This design was run with modified .lib files in place of the original ASAP7 PDK's. Gate delays, capacitances and power were changed (see the excerpt below), so these are not the results of the original ASAP7. The PDK's .lef, .gds and wire RC files are unchanged.

## src/rtl/npc_sequencer_pkg.sv

```systemverilog
// Shared encodings for the fetch-stage next-PC sequencer.
// Branch op codes, judge classes, reset PC and FSM states.
package npc_sequencer_pkg;

  localparam logic [2:0] OP_BLEZ = 3'b000;
  localparam logic [2:0] OP_BGTZ = 3'b001;
  localparam logic [2:0] OP_BLTZ = 3'b010;
  localparam logic [2:0] OP_BGEZ = 3'b011;
  localparam logic [2:0] OP_J    = 3'b100;
  localparam logic [2:0] OP_JR   = 3'b101;

  localparam logic [1:0] JUDGE_ZERO = 2'b00;
  localparam logic [1:0] JUDGE_POS  = 2'b01;
  localparam logic [1:0] JUDGE_NEG  = 2'b10;
  localparam logic [1:0] JUDGE_INV  = 2'b11;

  localparam logic [31:0] RESET_PC_DEF = 32'h0000_3000;

  localparam logic ST_RUN  = 1'b0;
  localparam logic ST_PEND = 1'b1;

  function automatic logic is_cond_op(input logic [2:0] op);
    return (op[2] == 1'b0);
  endfunction

endpackage

```

## src/rtl/npc_sequencer_br_cond.sv

```systemverilog
// Branch condition decode: op + judge class -> taken condition.
// Purely combinational; flags conditional ops with an invalid judge.
module npc_sequencer_br_cond
  import npc_sequencer_pkg::*;
(
  input  logic [2:0] br_op,
  input  logic [1:0] judge,
  output logic       cond,
  output logic       invalid
);

  logic zero, pos, neg;

  assign zero = (judge == JUDGE_ZERO);
  assign pos  = (judge == JUDGE_POS);
  assign neg  = (judge == JUDGE_NEG);

  assign invalid = is_cond_op(br_op) &&
                   (judge == JUDGE_INV);

  always_comb begin
    cond = 1'b0;
    unique case (1'b1)
      (br_op == OP_BLEZ): cond = zero | neg;
      (br_op == OP_BGTZ): cond = pos;
      (br_op == OP_BLTZ): cond = neg;
      (br_op == OP_BGEZ): cond = zero | pos;
      (br_op == OP_J):    cond = 1'b1;
      (br_op == OP_JR):   cond = 1'b1;
      default:            cond = 1'b0;
    endcase
  end

endmodule

```

## src/rtl/npc_sequencer.sv

```systemverilog
// Fetch-stage next-PC sequencer owning the F-stage PC register.
// Define DELAY_SLOT_EN to keep the delay-slot instruction (flush_f=0).
module npc_sequencer
  import npc_sequencer_pkg::*;
#(
  parameter logic [31:0] RESET_PC = RESET_PC_DEF,
  parameter int          CNT_W    = 16
) (
  input  logic             clk,
  input  logic             reset,
  input  logic             stall,
  input  logic             fetch_ready,
  input  logic             br_valid,
  input  logic [2:0]       br_op,
  input  logic [1:0]       BRJudge,
  input  logic [31:0]      pc_d,
  input  logic [15:0]      imm16,
  input  logic [25:0]      instr_index,
  input  logic [31:0]      rs_val,
  output logic [31:0]      pc_f,
  output logic             taken,
  output logic             flush_f,
  output logic             hold_d,
  output logic             bad_judge,
  output logic [CNT_W-1:0] taken_cnt
);

  logic        state;
  logic [31:0] tgt_q;
  logic [31:0] target;
  logic [31:0] br_off;
  logic        cond;
  logic        invalid;
  logic        eval;

  npc_sequencer_br_cond u_cond (
    .br_op   (br_op),
    .judge   (BRJudge),
    .cond    (cond),
    .invalid (invalid)
  );

  assign eval   = br_valid & ~stall & (state == ST_RUN);
  assign taken  = eval & cond;
  assign hold_d = (state == ST_PEND);
  assign br_off = {{14{imm16[15]}}, imm16, 2'b00};

  always_comb begin
    target = pc_d + 32'd4 + br_off;
    unique case (1'b1)
      (br_op == OP_J):  target = {pc_d[31:28], instr_index, 2'b00};
      (br_op == OP_JR): target = rs_val;
      default:          target = pc_d + 32'd4 + br_off;
    endcase
  end

`ifdef DELAY_SLOT_EN
  assign flush_f = 1'b0;
`else
  assign flush_f = taken | (hold_d & fetch_ready);
`endif

  always_ff @(posedge clk) begin
    if (reset) begin
      state     <= ST_RUN;
      pc_f      <= RESET_PC;
      tgt_q     <= '0;
      bad_judge <= 1'b0;
      taken_cnt <= '0;
    end else begin
      if (eval & invalid)
        bad_judge <= 1'b1;
      if (state == ST_PEND) begin
        if (fetch_ready) begin
          pc_f      <= tgt_q;
          taken_cnt <= taken_cnt + 1'b1;
          state     <= ST_RUN;
        end
      end else if (!stall) begin
        if (taken) begin
          if (fetch_ready) begin
            pc_f      <= target;
            taken_cnt <= taken_cnt + 1'b1;
          end else begin
            tgt_q <= target;
            state <= ST_PEND;
          end
        end else if (fetch_ready) begin
          pc_f <= pc_f + 32'd4;
        end
      end
    end
  end

endmodule
```

## config.mk

```make
export PLATFORM = asap7
export DESIGN_NAME = npc_sequencer
export DESIGN_NICKNAME = d
export VERILOG_FILES = /design/src/rtl/npc_sequencer_pkg.sv /design/src/rtl/npc_sequencer_br_cond.sv /design/src/rtl/npc_sequencer.sv
export SDC_FILE = /design/constraint.sdc
export NUM_CORES = 1
export LEC_CHECK = 0
export ABC_AREA = 1
export BUFFER_PORTS_ARGS = -buffer_cell BUFx4_ASAP7_75t_R
export CAP_MARGIN = 10
export CELL_PAD_IN_SITES_DETAIL_PLACEMENT = 2
export CELL_PAD_IN_SITES_GLOBAL_PLACEMENT = 2
export CORE_ASPECT_RATIO = 1.5
export CORE_MARGIN = 3
export CORE_UTILIZATION = 36
export CORNER = TC
export DETAILED_ROUTE_END_ITERATION = 16
export GPL_TIMING_DRIVEN = 0
export HOLD_SLACK_MARGIN = 6.0
export MAX_ROUTING_LAYER = M5
export PLACE_DENSITY_LB_ADDON = 0.2
export SYNTH_ARGS = -nofsm -noshare
export SYNTH_HDL_FRONTEND = slang
export SYNTH_SLANG_ARGS = --single-unit
export TC_NLDM_LIB_FILES = /design/modified/asap7sc7p5t_AO_RVT_TT_nldm_211120.lib /design/modified/asap7sc7p5t_INVBUF_RVT_TT_nldm_220122.lib /design/modified/asap7sc7p5t_OA_RVT_TT_nldm_211120.lib /design/modified/asap7sc7p5t_SIMPLE_RVT_TT_nldm_211120.lib /design/modified/asap7sc7p5t_SEQ_RVT_TT_nldm_220123.lib
```

## constraint.sdc

```tcl
# times in ps, capacitances in fF
create_clock -name clk -period 220 [get_ports clk]
set_clock_uncertainty 15 [all_clocks]
set_input_delay 11 -clock clk [delete_from_list [all_inputs] [get_ports clk]]
set_output_delay 11 -clock clk [all_outputs]
set_load 10 [all_outputs]
```

## asap7_excerpts/config.mk

```make
# Some lines of asap7/config.mk
# A value set with ?= is a default, which the design's own settings replace.
export DONT_USE_CELLS          = *x1p*_ASAP7* *xp*_ASAP7*
export DONT_USE_CELLS          += SDF* ICG*
export MIN_ROUTING_LAYER       ?= M2
export MIN_CLK_ROUTING_LAYER   ?= M4
export MAX_ROUTING_LAYER       ?= M7
```

## asap7_excerpts/tech.lef

```lef
# Some lines of asap7/lef/asap7_tech_1x_201209.lef
LAYER M2
  TYPE ROUTING ;
  DIRECTION HORIZONTAL ;
  WIDTH 0.018 ;
  PITCH 0.045 0.036 ;
END M2
LAYER M3
  TYPE ROUTING ;
  DIRECTION VERTICAL ;
  PITCH 0.036 ;
  WIDTH 0.018 ;
END M3
LAYER M4
  TYPE ROUTING ;
  DIRECTION HORIZONTAL ;
  PITCH 0.048 ;
  WIDTH 0.024 ;
END M4
LAYER M5
  TYPE ROUTING ;
  DIRECTION VERTICAL ;
  PITCH 0.048 ;
  WIDTH 0.024 ;
END M5
LAYER M6
  TYPE ROUTING ;
  DIRECTION HORIZONTAL ;
  PITCH 0.064 ;
  WIDTH 0.032 ;
END M6
LAYER M7
  TYPE ROUTING ;
  DIRECTION VERTICAL ;
  PITCH 0.064 ;
  WIDTH 0.032 ;
  TYPE ROUTING ;
  DIRECTION VERTICAL ;
END M7
# Some lines of asap7/lef/asap7sc7p5t_28_R_1x_220121a.lef
SITE asap7sc7p5t
  CLASS CORE ;
  SIZE 0.054 BY 0.270 ;
END asap7sc7p5t
```

## asap7_excerpts/setRC.tcl

```tcl
# Some lines of asap7/setRC.tcl
# Resistance in kohm and capacitance in fF, per um of wire. Final timing uses extracted values instead.
set_layer_rc -layer M2 -resistance 4.62311E-02 -capacitance 1.84542E-01
set_layer_rc -layer M3 -resistance 3.63251E-02 -capacitance 1.53955E-01
set_layer_rc -layer M4 -resistance 2.03083E-02 -capacitance 1.89434E-01
set_layer_rc -layer M5 -resistance 1.93005E-02 -capacitance 1.71593E-01
set_layer_rc -layer M6 -resistance 1.18619E-02 -capacitance 1.76146E-01
set_layer_rc -layer M7 -resistance 1.25311E-02 -capacitance 1.47030E-01
set_wire_rc -signal -resistance 3.23151E-02 -capacitance 1.73323E-01
set_wire_rc -clock -resistance 5.13971E-02 -capacitance 1.44549E-01
```

## asap7_excerpts/modified/cells.lib

```liberty
/* modified .lib: these are not the original PDK's values */
/* Excerpt of the modified library that the flow read. It holds, for a selection of cell families,
   the type with the most instances after synthesis of run 1. Some cells of the worst setup path
   after layout of run 1 are included. Delay tables are given for some arcs of that path, cut to the
   rows and columns near its slews and loads. Of an arc's conditions, only those that set its delay
   on the path are kept. Further tables are examples, with their first few index points only. All
   files have the units and conditions of the first. Other cells, attributes and tables are omitted.
   */
/* /design/modified/asap7sc7p5t_AO_RVT_TT_nldm_211120.lib (modified) */
library (asap7sc7p5t_AO_RVT_TT_nldm_211120) {
  delay_model : table_lookup;
  capacitive_load_unit (1,ff);
  leakage_power_unit : "1pW";
  time_unit : "1ps";
  voltage_unit : "1V";
  nom_voltage : 0.7;
  lu_table_template (delay_template_7x7_x1) {
    variable_1 : input_net_transition;
    variable_2 : total_output_net_capacitance;
  }
  power_lut_template (power_template_7x7_x1) {
    variable_1 : input_transition_time;
    variable_2 : total_output_net_capacitance;
  }
  cell (AOI21x1_ASAP7_75t_R) {
    area : 0.11664;
    leakage_power () {
      value : 142.194;
    }
    pin (Y) {
      direction : output;
      function : "(!A1 * !B) + (!A2 * !B)";
      max_capacitance : 23.04;
      timing () {
        related_pin : "A1";
        timing_sense : negative_unate;
        timing_type : combinational;
        cell_fall (delay_template_7x7_x1) {
          index_1 ("5, 10");
          index_2 ("0.36, 0.72, 1.44");
          values ( \
            "3.87783, 4.48501, 5.67218", \
            "4.76069, 5.373, 6.54041" \
          );
        }
      }
      internal_power () {
        related_pin : "B";
        when : "(!A1 * !A2)";
        rise_power (power_template_7x7_x1) {
          index_1 ("5, 10");
          index_2 ("0.36, 0.72, 1.44");
          values ( \
            "0.147121, 0.14941, 0.152204", \
            "0.143789, 0.146636, 0.149212" \
          );
        }
      }
    }
    pin (A1) {
      direction : input;
      capacitance : 0.990143;
    }
    pin (A2) {
      direction : input;
      capacitance : 0.857327;
    }
    pin (B) {
      direction : input;
      capacitance : 1.00959;
    }
  }
}
/* /design/modified/asap7sc7p5t_INVBUF_RVT_TT_nldm_220122.lib (modified) */
library (asap7sc7p5t_INVBUF_RVT_TT_nldm_211120) {
  lu_table_template (delay_template_7x7_x1) {
    variable_1 : input_net_transition;
    variable_2 : total_output_net_capacitance;
  }
  power_lut_template (power_template_7x7_x1) {
    variable_1 : input_transition_time;
    variable_2 : total_output_net_capacitance;
  }
  cell (BUFx2_ASAP7_75t_R) {
    area : 0.0729;
    leakage_power () {
      value : 175.99;
    }
    pin (Y) {
      direction : output;
      function : "A";
      max_capacitance : 92.16;
    }
    pin (A) {
      direction : input;
      capacitance : 0.491537;
    }
  }
  cell (BUFx6f_ASAP7_75t_R) {
    area : 0.1458;
    pin (Y) {
      direction : output;
      function : "A";
      max_capacitance : 184.32;
      timing () {
        related_pin : "A";
        timing_sense : positive_unate;
        timing_type : combinational;
        cell_rise (delay_template_7x7_x1) {
          index_1 ("10, 20");
          index_2 ("5.76, 11.52");
          values ( \
            "10.9251, 13.3951", \
            "12.8367, 15.2964" \
          );
        }
      }
    }
    pin (A) {
      direction : input;
      capacitance : 1.10664;
    }
  }
  cell (INVx1_ASAP7_75t_R) {
    area : 0.04374;
    leakage_power () {
      value : 104.364;
    }
    pin (Y) {
      direction : output;
      function : "!A";
      max_capacitance : 46.08;
      internal_power () {
        related_pin : "A";
        rise_power (power_template_7x7_x1) {
          index_1 ("5, 10, 20");
          index_2 ("0.72, 1.44, 2.88");
          values ( \
            "0.0668668, 0.0686164, 0.0697983", \
            "0.0639303, 0.0655809, 0.0660864", \
            "0.0629008, 0.0639441, 0.0660182" \
          );
        }
      }
    }
    pin (A) {
      direction : input;
      capacitance : 0.508341;
    }
  }
  cell (INVx3_ASAP7_75t_R) {
    area : 0.0729;
    pin (Y) {
      direction : output;
      function : "!A";
      max_capacitance : 92.16;
      timing () {
        related_pin : "A";
        timing_sense : negative_unate;
        timing_type : combinational;
        cell_rise (delay_template_7x7_x1) {
          index_1 ("20, 40, 80");
          index_2 ("1.44, 2.88, 5.76");
          values ( \
            "7.89462, 10.2167, 13.8436", \
            "10.5066, 13.8368, 18.7956", \
            "14.1057, 18.7084, 25.523" \
          );
        }
      }
    }
    pin (A) {
      direction : input;
      capacitance : 1.44883;
    }
  }
}
/* /design/modified/asap7sc7p5t_OA_RVT_TT_nldm_211120.lib (modified) */
library (asap7sc7p5t_OA_RVT_TT_nldm_211120) {
  lu_table_template (delay_template_7x7_x1) {
    variable_1 : input_net_transition;
    variable_2 : total_output_net_capacitance;
  }
  cell (OA21x2_ASAP7_75t_R) {
    area : 0.10206;
    leakage_power () {
      value : 364.535;
    }
    pin (Y) {
      direction : output;
      function : "(A1 * B) + (A2 * B)";
      max_capacitance : 92.16;
      timing () {
        related_pin : "A1";
        timing_sense : positive_unate;
        timing_type : combinational;
        cell_rise (delay_template_7x7_x1) {
          index_1 ("5, 10, 20");
          index_2 ("1.44, 2.88, 5.76");
          values ( \
            "15.1451, 17.7931, 22.3892", \
            "16.2372, 18.8834, 23.4737", \
            "18.614, 21.2201, 25.8185" \
          );
        }
      }
    }
    pin (A1) {
      direction : input;
      capacitance : 0.482575;
    }
    pin (A2) {
      direction : input;
      capacitance : 0.508855;
    }
    pin (B) {
      direction : input;
      capacitance : 0.498209;
    }
  }
}
/* /design/modified/asap7sc7p5t_SIMPLE_RVT_TT_nldm_211120.lib (modified) */
library (asap7sc7p5t_SIMPLE_RVT_TT_nldm_211120) {
  lu_table_template (delay_template_7x7_x1) {
    variable_1 : input_net_transition;
    variable_2 : total_output_net_capacitance;
  }
  cell (AND2x2_ASAP7_75t_R) {
    area : 0.08748;
    leakage_power () {
      value : 163.267;
    }
    pin (Y) {
      direction : output;
      function : "(A * B)";
      max_capacitance : 92.16;
    }
    pin (A) {
      direction : input;
      capacitance : 0.420494;
    }
    pin (B) {
      direction : input;
      capacitance : 0.4579;
    }
  }
  cell (AND3x1_ASAP7_75t_R) {
    area : 0.08748;
    pin (Y) {
      direction : output;
      function : "(A * B * C)";
      max_capacitance : 46.08;
      timing () {
        related_pin : "A";
        timing_sense : positive_unate;
        timing_type : combinational;
        cell_rise (delay_template_7x7_x1) {
          index_1 ("10, 20, 40");
          index_2 ("0.72, 1.44, 2.88");
          values ( \
            "15.0794, 17.5687, 21.725", \
            "16.9423, 19.3601, 23.5573", \
            "20.1097, 22.6, 26.8505" \
          );
        }
      }
    }
    pin (A) {
      direction : input;
      capacitance : 0.513087;
    }
    pin (B) {
      direction : input;
      capacitance : 0.481123;
    }
    pin (C) {
      direction : input;
      capacitance : 0.480492;
    }
  }
  cell (FAx1_ASAP7_75t_R) {
    area : 0.20412;
    leakage_power () {
      value : 456.206;
    }
    pin (CON) {
      direction : output;
      function : "(!A * !B) + (!A * !CI) + (!B * !CI)";
      max_capacitance : 46.08;
      timing () {
        related_pin : "A";
        timing_sense : negative_unate;
        timing_type : combinational;
        cell_rise (delay_template_7x7_x1) {
          index_1 ("5, 10, 20");
          index_2 ("0.72, 1.44, 2.88");
          values ( \
            "14.3777, 18.5953, 26.9845", \
            "15.5753, 19.8332, 28.2121", \
            "17.7183, 21.9708, 30.3831" \
          );
        }
      }
    }
    pin (SN) {
      direction : output;
      function : "(A * B * !CI) + (A * !B * CI) + (!A * B * CI) + (!A * !B * !CI)";
      max_capacitance : 46.08;
    }
    pin (A) {
      direction : input;
      capacitance : 1.66253;
    }
    pin (B) {
      direction : input;
      capacitance : 1.81701;
    }
    pin (CI) {
      direction : input;
      capacitance : 1.35996;
    }
  }
  cell (NAND2x1_ASAP7_75t_R) {
    area : 0.08748;
    leakage_power () {
      value : 180.646;
    }
    pin (Y) {
      direction : output;
      function : "(!A) + (!B)";
      max_capacitance : 46.08;
      timing () {
        related_pin : "A";
        timing_sense : negative_unate;
        timing_type : combinational;
        cell_rise (delay_template_7x7_x1) {
          index_1 ("5, 10");
          index_2 ("0.72, 1.44");
          values ( \
            "10.896, 14.0084", \
            "12.6971, 15.9117" \
          );
        }
      }
    }
    pin (A) {
      direction : input;
      capacitance : 0.940674;
    }
    pin (B) {
      direction : input;
      capacitance : 0.940814;
    }
  }
  cell (NOR2x1_ASAP7_75t_R) {
    area : 0.08748;
    leakage_power () {
      value : 91.0897;
    }
    pin (Y) {
      direction : output;
      function : "(!A * !B)";
      max_capacitance : 46.08;
      timing () {
        related_pin : "A";
        timing_sense : negative_unate;
        timing_type : combinational;
        cell_rise (delay_template_7x7_x1) {
          index_1 ("5, 10, 20");
          index_2 ("0.72, 1.44");
          values ( \
            "8.54645, 11.13", \
            "9.93105, 12.535", \
            "12.1294, 15.0269" \
          );
        }
      }
    }
    pin (A) {
      direction : input;
      capacitance : 1.02139;
    }
    pin (B) {
      direction : input;
      capacitance : 1.03752;
    }
  }
  cell (OR3x1_ASAP7_75t_R) {
    area : 0.08748;
    leakage_power () {
      value : 100.762;
    }
    pin (Y) {
      direction : output;
      function : "(A) + (B) + (C)";
      max_capacitance : 46.08;
      timing () {
        related_pin : "A";
        timing_sense : positive_unate;
        timing_type : combinational;
        cell_rise (delay_template_7x7_x1) {
          index_1 ("5, 10, 20");
          index_2 ("0.72, 1.44");
          values ( \
            "12.9056, 15.874", \
            "14.531, 17.4939", \
            "17.3197, 20.2898" \
          );
        }
      }
    }
    pin (A) {
      direction : input;
      capacitance : 0.502783;
    }
    pin (B) {
      direction : input;
      capacitance : 0.470103;
    }
    pin (C) {
      direction : input;
      capacitance : 0.470346;
    }
  }
  cell (XOR2x1_ASAP7_75t_R) {
    area : 0.17496;
    pin (Y) {
      direction : output;
      function : "(A * !B) + (!A * B)";
      max_capacitance : 46.08;
      timing () {
        related_pin : "A";
        timing_sense : positive_unate;
        timing_type : combinational;
        when : "!B";
        cell_rise (delay_template_7x7_x1) {
          index_1 ("5, 10");
          index_2 ("0.72, 1.44");
          values ( \
            "14.2673, 16.8841", \
            "15.6865, 18.252" \
          );
        }
      }
    }
    pin (A) {
      direction : input;
      capacitance : 1.38229;
    }
    pin (B) {
      direction : input;
      capacitance : 1.38555;
    }
  }
  cell (XOR2x2_ASAP7_75t_R) {
    area : 0.16038;
    leakage_power () {
      value : 289.547;
    }
    pin (Y) {
      direction : output;
      function : "(A * !B) + (!A * B)";
      max_capacitance : 92.16;
    }
    pin (A) {
      direction : input;
      capacitance : 0.837962;
    }
    pin (B) {
      direction : input;
      capacitance : 0.884548;
    }
  }
}
/* /design/modified/asap7sc7p5t_SEQ_RVT_TT_nldm_220123.lib (modified) */
library (asap7sc7p5t_SEQ_RVT_TT_nldm_220123) {
  lu_table_template (delay_template_7x7) {
    variable_1 : input_net_transition;
    variable_2 : total_output_net_capacitance;
  }
  power_lut_template (passive_power_template_7x1) {
    variable_1 : input_transition_time;
  }
  cell (DFFHQNx1_ASAP7_75t_R) {
    area : 0.2916;
    leakage_power () {
      value : 344.606;
    }
    pin (QN) {
      direction : output;
      function : "IQN";
      max_capacitance : 46.08;
      timing () {
        related_pin : "CLK";
        timing_sense : non_unate;
        timing_type : rising_edge;
        cell_fall (delay_template_7x7) {
          index_1 ("10, 20");
          index_2 ("2.88, 5.76");
          values ( \
            "36.4099, 43.8659", \
            "38.3726, 45.8305" \
          );
        }
      }
    }
    pin (CLK) {
      direction : input;
      capacitance : 0.417768;
      internal_power () {
        when : "(!D * !QN)";
        fall_power (passive_power_template_7x1) {
          index_1 ("5, 10, 20");
          values ( \
            "0.545145, 0.541885, 0.536281" \
          );
        }
      }
    }
    pin (D) {
      direction : input;
      capacitance : 0.491763;
    }
    ff (IQN,IQNN) {
      clocked_on : "CLK";
      next_state : "!D";
    }
  }
}
```

# results with the modified .lib
Yosys cells after proc, flatten, opt, wreduce, memory -nomap -nowiden
Index checks and enable logic that the tools add are counted.
- bits in registers: 82
- bits in read-only memories: 0
- memories kept: 0
- RAM bits: 0
- latch bits: 0
- input port bits: 116
- multipliers: 0
- divide/modulo/power cells: 0
- magnitude comparators: 0
- mux-type cells: 16
- reduce and logical (&&, ||, !) cells: 8
- add/sub/neg operators: 4
- shift-type cells: 0
- bitwise logic cells: 12
- equal/unequal tests: 9
- operators with widths (operator ; number):
    2-to-1 mux 32 bit ; 6
    adder 32 x 3 -> 32 bit (second input constant) ; 2
    2-to-1 mux 16 bit ; 4
    case mux 32 bit (2 select lines) ; 1
    adder 32 bit ; 1
    adder 16 x 1 -> 16 bit (second input constant) ; 1
    == test 3 x 2 -> 1 bit (second input constant) ; 2
    == test 3 bit (second input constant) ; 2
    AND 1 bit ; 5
    case mux 1 bit (5 select lines) ; 1
    == test 2 bit (second input constant) ; 2
    2-to-1 mux 1 bit ; 4
    inverter 1 bit ; 4
    AND reduction 2 bit ; 2
    AND reduction 4 bit ; 1
    == test 3 x 1 -> 1 bit (second input constant) ; 1
    logical NOT 3 bit ; 1
    bitwise OR 1 bit ; 3
    == test 2 x 1 -> 1 bit (second input constant) ; 1
    logical NOT 2 bit ; 1
    != test 2 x 1 -> 1 bit (second input constant) ; 1
    nonzero test 2 bit ; 1
    OR reduction 2 bit ; 1
    logical AND 1 bit ; 1

Longest topological paths before layout
Gate-level depths: netlist of run 1.
- depth after elaboration: 7
- mapped depth: 16

Hierarchy
Synthesis of run 1 repeated with hierarchy kept, for this count alone.
- cells, all modules: 1213
- area, all modules: 131.307 um^2
- modules (own cells, without submodules) (module ; instances ; cells an instance ; area an instance (um^2)):
    npc_sequencer ; 1 ; 1202 ; 130.243
    npc_sequencer_br_cond ; 1 ; 11 ; 1.064

Least setup slack after synthesis of run 1
OpenSTA, ideal clock, no wires.
- kind: register to register
- from: register taken_cnt[0]
- to: register taken_cnt[14]
- data required time: 194.9 ps
- cell stages (with the launch flop): 11
- library setup time: 10.1 ps
- clock period less this slack: 217.1 ps
- slack: 2.9 ps
- arrival time: 192.0 ps
- cell sequence: DFFHQNx1 INVx2 AND3x1 AND3x1 AND3x1 AND3x1 AND3x1 BUFx2 AND3x1 OAI21x1 AOI21x1
- longest elaborated chain between the ends: 5
- RTL lines (item ; line ; RTL):
    from (decl) ; npc_sequencer.sv:25 ; output logic [CNT_W-1:0] taken_cnt
    from (signal assigned) ; npc_sequencer.sv:76 ; taken_cnt <= taken_cnt + 1'b1;
    from (signal assigned) ; npc_sequencer.sv:83 ; taken_cnt <= taken_cnt + 1'b1;
    adder 16 x 1 -> 16 bit (*) ; npc_sequencer.sv:76, npc_sequencer.sv:83 ;
    2-to-1 mux 16 bit (*) ; npc_sequencer.sv:74, npc_sequencer.sv:81 ;
    2-to-1 mux 16 bit ; npc_sequencer.sv:80 ; if (taken) begin
    2-to-1 mux 16 bit ; npc_sequencer.sv:79 ; end else if (!stall) begin
    2-to-1 mux 16 bit (*) ; npc_sequencer.sv:73 ; if (state == ST_PEND) begin
Mark *: on every way between the ends. The rest lies on a longest branch, timed or not. The select of a mux whose other input is x is not followed.
A chain may end at the register's enable or synchronous reset.

Worst setup path after layout of run 1
- from: register pc_f[2]
- to: register pc_f[26]
- longest elaborated chain between the ends: 5
- RTL lines (item ; line ; RTL):
    from (decl) ; npc_sequencer.sv:20 ; output logic [31:0] pc_f,
    from (signal assigned) ; npc_sequencer.sv:75 ; pc_f <= tgt_q;
    from (signal assigned) ; npc_sequencer.sv:82 ; pc_f <= target;
    from (signal assigned) ; npc_sequencer.sv:89 ; pc_f <= pc_f + 32'd4;
    adder 32 x 3 -> 32 bit ; npc_sequencer.sv:89 ;
    2-to-1 mux 32 bit ; npc_sequencer.sv:88 ; end else if (fetch_ready) begin
    2-to-1 mux 32 bit ; npc_sequencer.sv:80 ;
    2-to-1 mux 32 bit ; npc_sequencer.sv:79 ;
    2-to-1 mux 32 bit ; npc_sequencer.sv:73 ;
No other way between the ends. The select of a mux whose other input is x is not followed.

Use of the excerpt's cells after synthesis of run 1
- cells by type (cell ; number ; area (um^2)):
    INVx1 ; 199 ; 8.704
    AOI21x1 ; 173 ; 20.179
    AND2x2 ; 89 ; 7.786
    OA21x2 ; 84 ; 8.573
    DFFHQNx1 ; 82 ; 23.911
    NOR2x1 ; 77 ; 6.736
    AND3x1 ; 49 ; 4.287
    NAND2x1 ; 45 ; 3.937
    BUFx2 ; 41 ; 2.989
    XOR2x2 ; 11 ; 1.764
    XOR2x1 ; 6 ; 1.050
    BUFx6f ; 5 ; 0.729
    OR3x1 ; 5 ; 0.437
    INVx3 ; 4 ; 0.292
    FAx1 ; 1 ; 0.204
    other types (24) ; 334 ; 38.025
    all cells ; 1205 ; 129.602

Slew, load and delay along the final worst setup path of run 1
Extracted parasitics: loads include the wires, and delays are computed at the effective capacitance, not at the whole load.
- kind: register to register
- clock arrival at the launching flip-flop: 31.2 ps
- arcs (cell ; timing arc ; edges ; input wire delay (ps) ; input slew (ps) ; fanout ; load capacitance (fF) ; arc delay (ps)):
    DFFHQNx1 ; CLK->QN ; rise->fall ; 0.0 ; 10.6 ; 4 ; 4.32 ; 40.0
    INVx3 ; A->Y ; fall->rise ; 0.3 ; 27.9 ; 3 ; 1.93 ; 9.8
    AND3x2 ; A->Y ; rise->rise ; 0.2 ; 10.9 ; 5 ; 4.39 ; 23.4
    AND2x4 ; A->Y ; rise->rise ; 0.8 ; 18.9 ; 5 ; 4.26 ; 15.4
    AND3x4 ; A->Y ; rise->rise ; 0.6 ; 10.1 ; 5 ; 4.66 ; 18.8
    AND3x4 ; A->Y ; rise->rise ; 0.9 ; 12.9 ; 6 ; 4.91 ; 19.4
    AND3x1 ; A->Y ; rise->rise ; 1.0 ; 13.7 ; 1 ; 1.28 ; 17.6
    BUFx6f ; A->Y ; rise->rise ; 0.1 ; 11.4 ; 7 ; 6.92 ; 11.2
    XOR2x1 ; A->Y ; rise->rise ; 1.3 ; 9.7 ; 1 ; 0.72 ; 15.6
    OA21x2 ; A1->Y ; rise->rise ; 0.1 ; 12.7 ; 1 ; 1.02 ; 16.1
    AOI21x1 ; A1->Y ; rise->fall ; 0.1 ; 7.7 ; 1 ; 0.66 ; 4.8
- arrival time: 228.8 ps
- data required time: 232.8 ps
- slack: 4.0 ps

# results with the modified .lib
==> results of run 1 <==
-- state kept, by name, indices dropped and copies added, names as in the netlist --
signal and cells:
pc_f 32, taken_cnt 16, bad_judge 1, tgt_q 32
hold_d 1
-- worst max-delay path, cell delays in order, from the launching register on --
cell and delay [ps]:
DFFHQNx1 40, INVx3 10, AND3x2 23, AND2x4 15, AND3x4 19, AND3x4 19, AND3x1 18, BUFx6f 11
XOR2x1 16, OA21x2 16, AOI21x1 5
-- cells by family after synthesis --
family | count (synthesis)
compound gates | 544
xor+xnor | 18
fa+ha+maj | 2
buf+inv | 272
flops | 82
simple gates | 287
-- metrics by stage --
step           cells  hold slack [ps]  cell area, sq um  setup TNS, ps  worst slack [ps]
5_1_grt         1669             6.62               162          -1.44             -1.44
4_1_cts         1667             6.02               162              0             0.139
6_report        1669             7.75               162              0              3.98
3_5_place_dp    1541             14.2               152          -32.6             -7.51
3_3_place_gp    1541             13.5               152          -8.80             -3.64
2_1_floorplan   1205             2.01               130              0              2.85
-- layout by cell type (no fill, tap or decap), drive strengths merged --
| cell | n |
|---|---|
| AND3 | 53 |
| XNOR2 | 1 |
| OAI21 | 83 |
| DFFHQN | 82 |
| FA | 1 |
| OR3 | 5 |
| MAJ | 1 |
| AO221 | 2 |
| INV | 224 |
| AND2 | 97 |
| AOI22 | 37 |
| OA21 | 84 |
| AOI21 | 173 |
| XOR2 | 17 |
| OA22 | 1 |
| NAND2 | 47 |
| NOR3 | 1 |
| AO22 | 2 |
| AOI221 | 12 |
| AND4 | 5 |
| AO32 | 3 |
| AOI211 | 12 |
| AO21 | 124 |
| BUF | 342 |
| OA211 | 11 |
| NOR2 | 79 |
-- worst paths after layout --
kind	slack [ps]	startpoint	endpoint	cells after the start
max	4	pc_f[2]$_SDFFE_PP0P_	pc_f[26]$_SDFFE_PP0P_	10
min	8	rs_val[10]	tgt_q[10]$_SDFFE_PP0P_	6
max reg2reg	4	pc_f[2]$_SDFFE_PP0P_	pc_f[26]$_SDFFE_PP0P_	10
min reg2reg	14	taken_cnt[6]$_SDFFE_PP0P_	taken_cnt[6]$_SDFFE_PP0P_	1
-- power by group through the flow --
| stage | Combinational, mW | Sequential (mW) | Clock, mW |
|---|---|---|---|
| floorplan | 0.384 | 0.468 | 0 |
| global placement | 0.533 | 0.469 | 0 |
| detailed placement | 0.539 | 0.470 | 0 |
| CTS | 0.573 | 0.461 | 0.321 |
| global route | 0.605 | 0.462 | 0.335 |
| finish | 0.574 | 0.461 | 0.318 |
-- per-layer routing --
metal  up-vias  part of all wire (%)
M2        6426                    34
M6           0                     0
M4          97                   7.0
M1        4623                     -
M3         367                    56
M5           0                   3.2
M7           -                     0
-- synthesized netlist by cell type, types with 37 or more instances --
master	number	area share, %
INVx1	199	6.7
OA21x2	84	6.6
AOI22x1	37	4.2
DFFHQNx1	82	18
AOI21x1	173	16
NOR2x1	77	5.2
AND3x1	49	3.3
NAND2x1	45	3.0
BUFx2	41	2.3
AO21x1	124	8.4
AND2x2	89	6.0
OAI21x1	83	7.5
-- final cells by class --
cell class / instances / share of cell area, %
Buffer: 52 / 2.73
Clock buffer: 11 / 1.14
Clock inverter: 4 / 0.198
Inverter: 220 / 6.16
Multi-Input combinational cell: 851 / 56.4
Sequential cell: 82 / 14.8
Tap cell: 170 / 3.06
Timing Repair Buffer: 279 / 15.6
-- repair_timing --
item	4_1_cts	5_1_grt
setup endpoints to repair	2	4
hold buffers	111	0
cloned	0	0
endpoints found under the hold margin	67	0
setup buffers	0	2
gates resized for setup	2	2
==> impl_metrics.toml, run 1 <==
[clock_tree]
cts_buffers = 9
clkTransAtPathRegs_ps = 12
cts_tree = "built"
cts_root_buf = "BUFx8"
clockBufferDepth = 2
cts_max_level = 3
clk_latency_ps = 32
cts_sinks = 82

[grt]
grt_use_m3_pct = 20.8
m4_usage_pct = 2.60
grt.busiest_layer = "M3"
use_m2_pct = 16.1
grt_max_degree = 14
grt_pass1_wl_um = 6830
track_usage_pct = 11.3
grt_remaining_overflow = 0
first_global_vias = 11684

[floorplan]
ios = 168
die_h_um = 29.2
design.die.area_sq_um = 628
design.core.area_sq_um = 354
rows = 85
die_w_um = 21.5
initial_core_util_pct = 36.6

[timing]
worst_slew_pin_slew_ps = 72.0
max_slew_margin_pct = 77.5
finalHoldViolations = 0
setup_violations = 0
maxSlewViolCount = 0
fin_crit_ps = 216
timing.fmax_mhz = 4630
finalCritPeriodShare_pct = 98.2

[yosys]
syn_area_per_cell_sq_um = 0.108
ys_ff_latch = 82
ys_async_sr_fraction_pct = 0
ys_types = 39
synth_comb_area_leader = "compound AO/OA/AOI/OAI gates"
ys.warnings.count = 1
yosys.area_share.simple_pct = 20.4
synth_compound_area_share_pct = 47.5
syn_inst = 1205
synth_fa_ha_area_share_pct = 0.259
syn-cell-area_sq_um = 130
yosys_most_used_dff = "DFFHQNx1"
synth_xor_xnor_area_share_pct = 2.31
seq_area_frac_synth_pct = 18.4
syn_nets = 1322

[routing]
ant_nets = 0
routed_wl_um = 4590
wl_per_cell_um = 2.75
m4_length_um = 320
viasPerCell = 6.90
dr.pass1.iters = 4
first_iter_violations = 124
wl_m3_um = 2560
vias = 11513
drc = 0
drt-m2-wl_um = 1550

[finish]
area_growth_pct = 25.0
final_net_count = 1612
final_util_pct = 45.7
drive_gt1_share_pct = 38.9
fill_cells = 2608
seq_area_sq_um = 23.9
n_antenna_cell = 0
multi_input_area_sq_um = 91.4

[setup_path]
crit_fanout = 7
worstSetupStartpointType = "flip-flop"
end_kind = "flip-flop"
crit_type = "reg -> reg"
arrival_ps = 229
crit_required_ps = 233

[worst_hold_path]
hp-class = "in -> reg"

[power]
p_leak_nw = 209
switching_share_pct = 38.2
total_power_mw = 1.35
p_sw_mw = 0.517
intPower_mw = 0.836
ir_drop_mv = 4.41
clkPwrFrac_pct = 23.5
power_frac_seq_pct = 34.0
comb_power_share_pct = 42.4
p_per_area_mw_per_mm2 = 8350

[status]
status = "finished, final reports clean"

[place]
port_buffers = 166
gp_congestion = 0.627
dp_hpwl_um = 3770

[run]
drv_cap = 0
Note: power is estimated with default switching activity, not from simulation.
==> inputs of run 2 (changes only) <==
- RECOVER_POWER: unset -> 100
# results with the modified .lib
==> run 2 against run 1 <==
Net effect:
- cell count unchanged
- via count stayed put
- first-iteration DRC count did not move
- global-route usage did not move
- sequential power hardly changed
- clock power about the same
- fmax did not move
- combinational power about the same
- power is essentially flat
- clock-buffer cell count unchanged
- critical path depth is the same
- sequential cell count unchanged
- largest power group unchanged
==> impl_metrics.toml, run 2 (synthesis results as in run 1) <==
[floorplan]
ios = 168
initial_core_util_pct = 36.6
design.die.area_sq_um = 628
rows = 85
die_w_um = 21.5
die_h_um = 29.2
design.core.area_sq_um = 354

[power]
p_leak_nw = 208
total_power_mw = 1.35
p_per_area_mw_per_mm2 = 8360
ir_drop_mv = 4.41

[place]
port_buffers = 166
dpl-instance-area_sq_um = 152
gp_congestion = 0.627
dp_hpwl_um = 3770

[grt]
use_m2_pct = 16.1
m4_usage_pct = 2.60
grt_pass1_wl_um = 6830
first_global_vias = 11684
grt_remaining_overflow = 0
grt_max_degree = 14
grt_use_m3_pct = 20.8
grt.busiest_layer = "M3"
track_usage_pct = 11.3

[finish]
area_growth_pct = 24.8
multi_input_area_sq_um = 91.4
stdcell_area_sq_um = 162
final_net_count = 1612
n_antenna_cell = 0
seq_area_sq_um = 23.9
final_cell_mix = "199 x INVx1, 173 x AOI21x1, 159 x BUFx2"
reg_top3 = "pc_f x32, tgt_q x32, taken_cnt x16"
final_common_cell = "INVx1"
drive_gt1_share_pct = 38.9
fill_cells = 2606

[setup_path]
critPathLaunch = "pc_f[2]$_SDFFE_PP0P_"
arrival_ps = 229
crit_required_ps = 233
end_kind = "flip-flop"
r2r-start = "pc_f[2]$_SDFFE_PP0P_"
crit_fanout = 7
worstSetupStartpointType = "flip-flop"
crit_type = "reg -> reg"

[clock_tree]
clkTransAtPathRegs_ps = 12
clockBufferDepth = 2
clk_latency_ps = 32
cts_sinks = 82
cts_root_buf = "BUFx8"
cts_max_level = 3
cts_tree = "built"
cts_buffers = 9

[routing]
wl_per_cell_um = 2.75
first_iter_violations = 124
drc = 0
vias = 11513
viasPerCell = 6.90
dr.pass1.iters = 4
routed_wl_um = 4590
ant_nets = 0

[timing]
max_slew_margin_pct = 77.5
finalCritPeriodShare_pct = 98.2
hold_slack_ps = 7.75
setup_violations = 0
finalSetupTns_ps = 0
finalHoldViolations = 0
fin_crit_ps = 216
timing.fmax_mhz = 4630
worst_slew_pin_slew_ps = 72.0
maxSlewViolCount = 0

[worst_hold_path]
hold_start = "rs_val[10]"
hp-class = "in -> reg"

[run]
drv_cap = 0

[status]
status = "finished, final reports clean"
run 2: cell count changes in the layout (fill, tap and decap cells not counted):
| cell | before | now |
|---|---|---|
| BUFx2 | 151 | 159 |
| BUFx4 | 166 | 158 |
run 2: final cells by class:
cell class                      count  area share [%]
Sequential cell                    82            14.8
Timing Repair Buffer              279            15.4
Clock buffer                       11            1.14
Inverter                          220            6.17
Multi-Input combinational cell    851            56.5
Buffer                             52            2.73
Tap cell                          170            3.06
Clock inverter                      4           0.198
run 2: timing repair:
item / 4_1_cts / 5_1_grt
pin swaps: 0 / 0
endpoints found under the hold margin: 67 / 0
setup buffers: 0 / 2
endpoints found under the setup margin: 2 / 4
hold buffers: 111 / 0
gates resized for setup: 2 / 2
cloned: 0 / 0
run 2: report_power, final:
group          switching (mW)  internal, mW
registers              0.0126         0.448
logic                   0.350         0.224
clock network           0.155         0.163
run 2: final timing paths:
path,endpoint,slack (ps),cells after the start
min,tgt_q[10]$_SDFFE_PP0P_,8,6
max,pc_f[26]$_SDFFE_PP0P_,4,10
min reg2reg,taken_cnt[6]$_SDFFE_PP0P_,14,1
max reg2reg,pc_f[26]$_SDFFE_PP0P_,4,10
run 2: per-layer routing:
metal	vias up	routed length (um)
M5	0	149
M7	-	0
M1	4623	-
M6	0	0
M4	97	320
M3	367	2560
M2	6426	1560
run 2: worst max-delay path, stage by stage, from the launching register on:
cell and delay (ps):
DFFHQNx1 40, INVx3 10, AND3x2 23, AND2x4 15, AND3x4 19, AND3x4 19, AND3x1 18, BUFx6f 11
XOR2x1 16, OA21x2 16, AOI21x1 5
run 2: through the flow:
stage / utilization [%] / setup slack, ps / cells
5_1_grt: 45.6 / -1.44 / 1669
2_1_floorplan: - / 2.85 / 1205
3_5_place_dp: 42.7 / -7.51 / 1541
6_report: 45.6 / 3.98 / 1669
3_3_place_gp: 42.7 / -3.64 / 1541
4_1_cts: 45.7 / 0.139 / 1667
==> inputs of run 3 (changes only) <==
- CELL_PAD_IN_SITES_DETAIL_PLACEMENT: 2 -> 0
# results with the modified .lib
==> run 3 against run 2 <==
Net effect:
- hold slack got worse by 0.20 ps
- clock power rose by 30%
- sequential power barely moved
- power rose by 6.1%
==> impl_metrics.toml, run 3 (synthesis results as in run 1) <==
[status]
status = "finished, final reports clean"

[routing]
dr.pass1.iters = 4
routed_wl_um = 4120
drc = 0
viasPerCell = 6.70
vias = 11251
first_iter_violations = 125
wl_per_cell_um = 2.45
ant_nets = 0

[finish]
stdcell_area_sq_um = 162
n_antenna_cell = 0
final_common_cell = "INVx1"
reg_top3 = "pc_f x32, tgt_q x32, taken_cnt x16"
fill_cells = 2080
area_growth_pct = 25.1
drive_gt1_share_pct = 38.7
final_net_count = 1621
final_cell_mix = "207 x INVx1, 206 x BUFx2, 173 x AOI21x1"

[power]
clkPwrFrac_pct = 28.7
switching_share_pct = 35.9
p_sw_mw = 0.516
ir_drop_mv = 4.85
comb_power_share_pct = 39.2
total_power_mw = 1.44
intPower_mw = 0.920
p_per_area_mw_per_mm2 = 8850
p_leak_nw = 206
power_frac_seq_pct = 32.0

[worst_hold_path]
hp-class = "in -> reg"

[clock_tree]
cts_root_buf = "BUFx8"
clk_latency_ps = 32
cts_tree = "built"
cts_max_level = 3
clockBufferDepth = 2
clkTransAtPathRegs_ps = 11
cts_buffers = 9
cts_sinks = 82

[grt]
grt.busiest_layer = "M3"
m4_usage_pct = 2.83
grt_max_degree = 15
grt_remaining_overflow = 0
use_m2_pct = 14.6
grt_use_m3_pct = 17.9
track_usage_pct = 10.2
first_global_vias = 10889
grt_pass1_wl_um = 6150

[setup_path]
crit_fanout = 7
crit_required_ps = 233
crit_type = "reg -> reg"
end_kind = "flip-flop"
arrival_ps = 227
cp_common_cell = "AND3x4"
cp_slowest_stage_delay_ps = 40
worstSetupStartpointType = "flip-flop"
worstPathCellList = "INVx3, AND3x2, AND2x4, AND3x4, AND3x4, AND3x1, BUFx6f, XOR2x1, OA21x2, AOI21x1"
cpMaxStageDelayCell = "DFFHQNx1"

[timing]
finalHoldViolations = 0
worst_slew_pin_slew_ps = 66.5
timing.fmax_mhz = 4670
finalCritPeriodShare_pct = 97.3
rsz0062_at_grt = "no"
maxSlewViolCount = 0
fin_crit_ps = 214
hold_slack_ps = 7.56
max_slew_margin_pct = 79.2
setup_violations = 0
fin_ws_ps = 5.86

[floorplan]
ios = 168
initial_core_util_pct = 36.6
die_h_um = 29.2
die_w_um = 21.5
design.die.area_sq_um = 628
design.core.area_sq_um = 354
rows = 85

[place]
port_buffers = 166
dp_hpwl_um = 3540
pre_cts_ws_ps = -4.77
dpl-instance-area_sq_um = 152
gp_congestion = 0.627

[run]
drv_cap = 0
## run 3: cell count changes in the layout (fill, tap and decap cells not counted), moves of 2 or more
cell and delta:
BUFx2 +47, BUFx4 -35, INVx1 +8, INVx2 -8
BUFx3 -3, BUFx16f +2, INVx3 -2
## run 3: path summary, 6_finish.rpt
| kind | slack, ps | startpoint | cells past startpoint | to |
|---|---|---|---|---|
| max reg2reg | 6 | pc_f[3]$_SDFFE_PP0P_ | 10 | pc_f[26]$_SDFFE_PP0P_ |
| min | 8 | rs_val[11] | 6 | pc_f[11]$_SDFFE_PP0P_ |
| max | 6 | pc_f[3]$_SDFFE_PP0P_ | 10 | pc_f[26]$_SDFFE_PP0P_ |
| min reg2reg | 14 | tgt_q[2]$_SDFFE_PP0P_ | 1 | tgt_q[2]$_SDFFE_PP0P_ |
## run 3: final cells by class
type	instances	area, sq um	share of cell area, %
plain buffers	52	4.33	2.67
clock buffers	14	2.80	1.73
clock inverters	2	0.394	0.243
inverters	220	9.87	6.09
multi-input cells	851	91.3	56.3
flip-flops and latches	82	23.9	14.7
well taps	170	4.96	3.06
repair buffers	288	24.6	15.2
## run 3: critical path, delay by kind of cell, from the launching register on
family / cells / cell delay, ps
and+or+nand+nor: 5 / 94
DFF: 1 / 40
AOI/OAI and AO/OA: 2 / 21
buffers and inverters: 2 / 19
xor gates and xnor gates: 1 / 16
## run 3: power groups by stage
stage	sequential [mW]	clock [mW]	combinational, mW
after CTS	0.461	0.416	0.574
final	0.460	0.413	0.564
after detailed placement	0.470	0	0.536
after global placement	0.469	0	0.533
after floorplan	0.468	0	0.384
after global routing	0.460	0.432	0.595
## run 3: routing by layer
| layer | vias to the layer above | part of all wire (%) | wire length, um |
|---|---|---|---|
| M6 | 0 | 0 | 0 |
| M4 | 93 | 8.3 | 343 |
| M3 | 409 | 53 | 2200 |
| M7 | - | 0 | 0 |
| M5 | 0 | 3.9 | 162 |
| M2 | 6110 | 34 | 1410 |
| M1 | 4639 | - | - |
## run 3: what timing repair did
item                                   in CTS  in global routing
setup endpoints to repair                   2                  5
hold buffers                              120                  0
endpoints found under the hold margin      67                  0
gates resized for setup                     2                  2
setup buffers                               0                  2
## run 3: metrics by stage
| step | TNS (ps) | utilization, % | cells |
|---|---|---|---|
| floorplan | 0 | - | 1205 |
| global placement | -8.80 | 42.7 | 1541 |
| detailed placement | -14.0 | 42.7 | 1541 |
| CTS | 0 | 46.1 | 1677 |
| global route | 0 | 45.8 | 1679 |
| finish | 0 | 45.8 | 1679 |
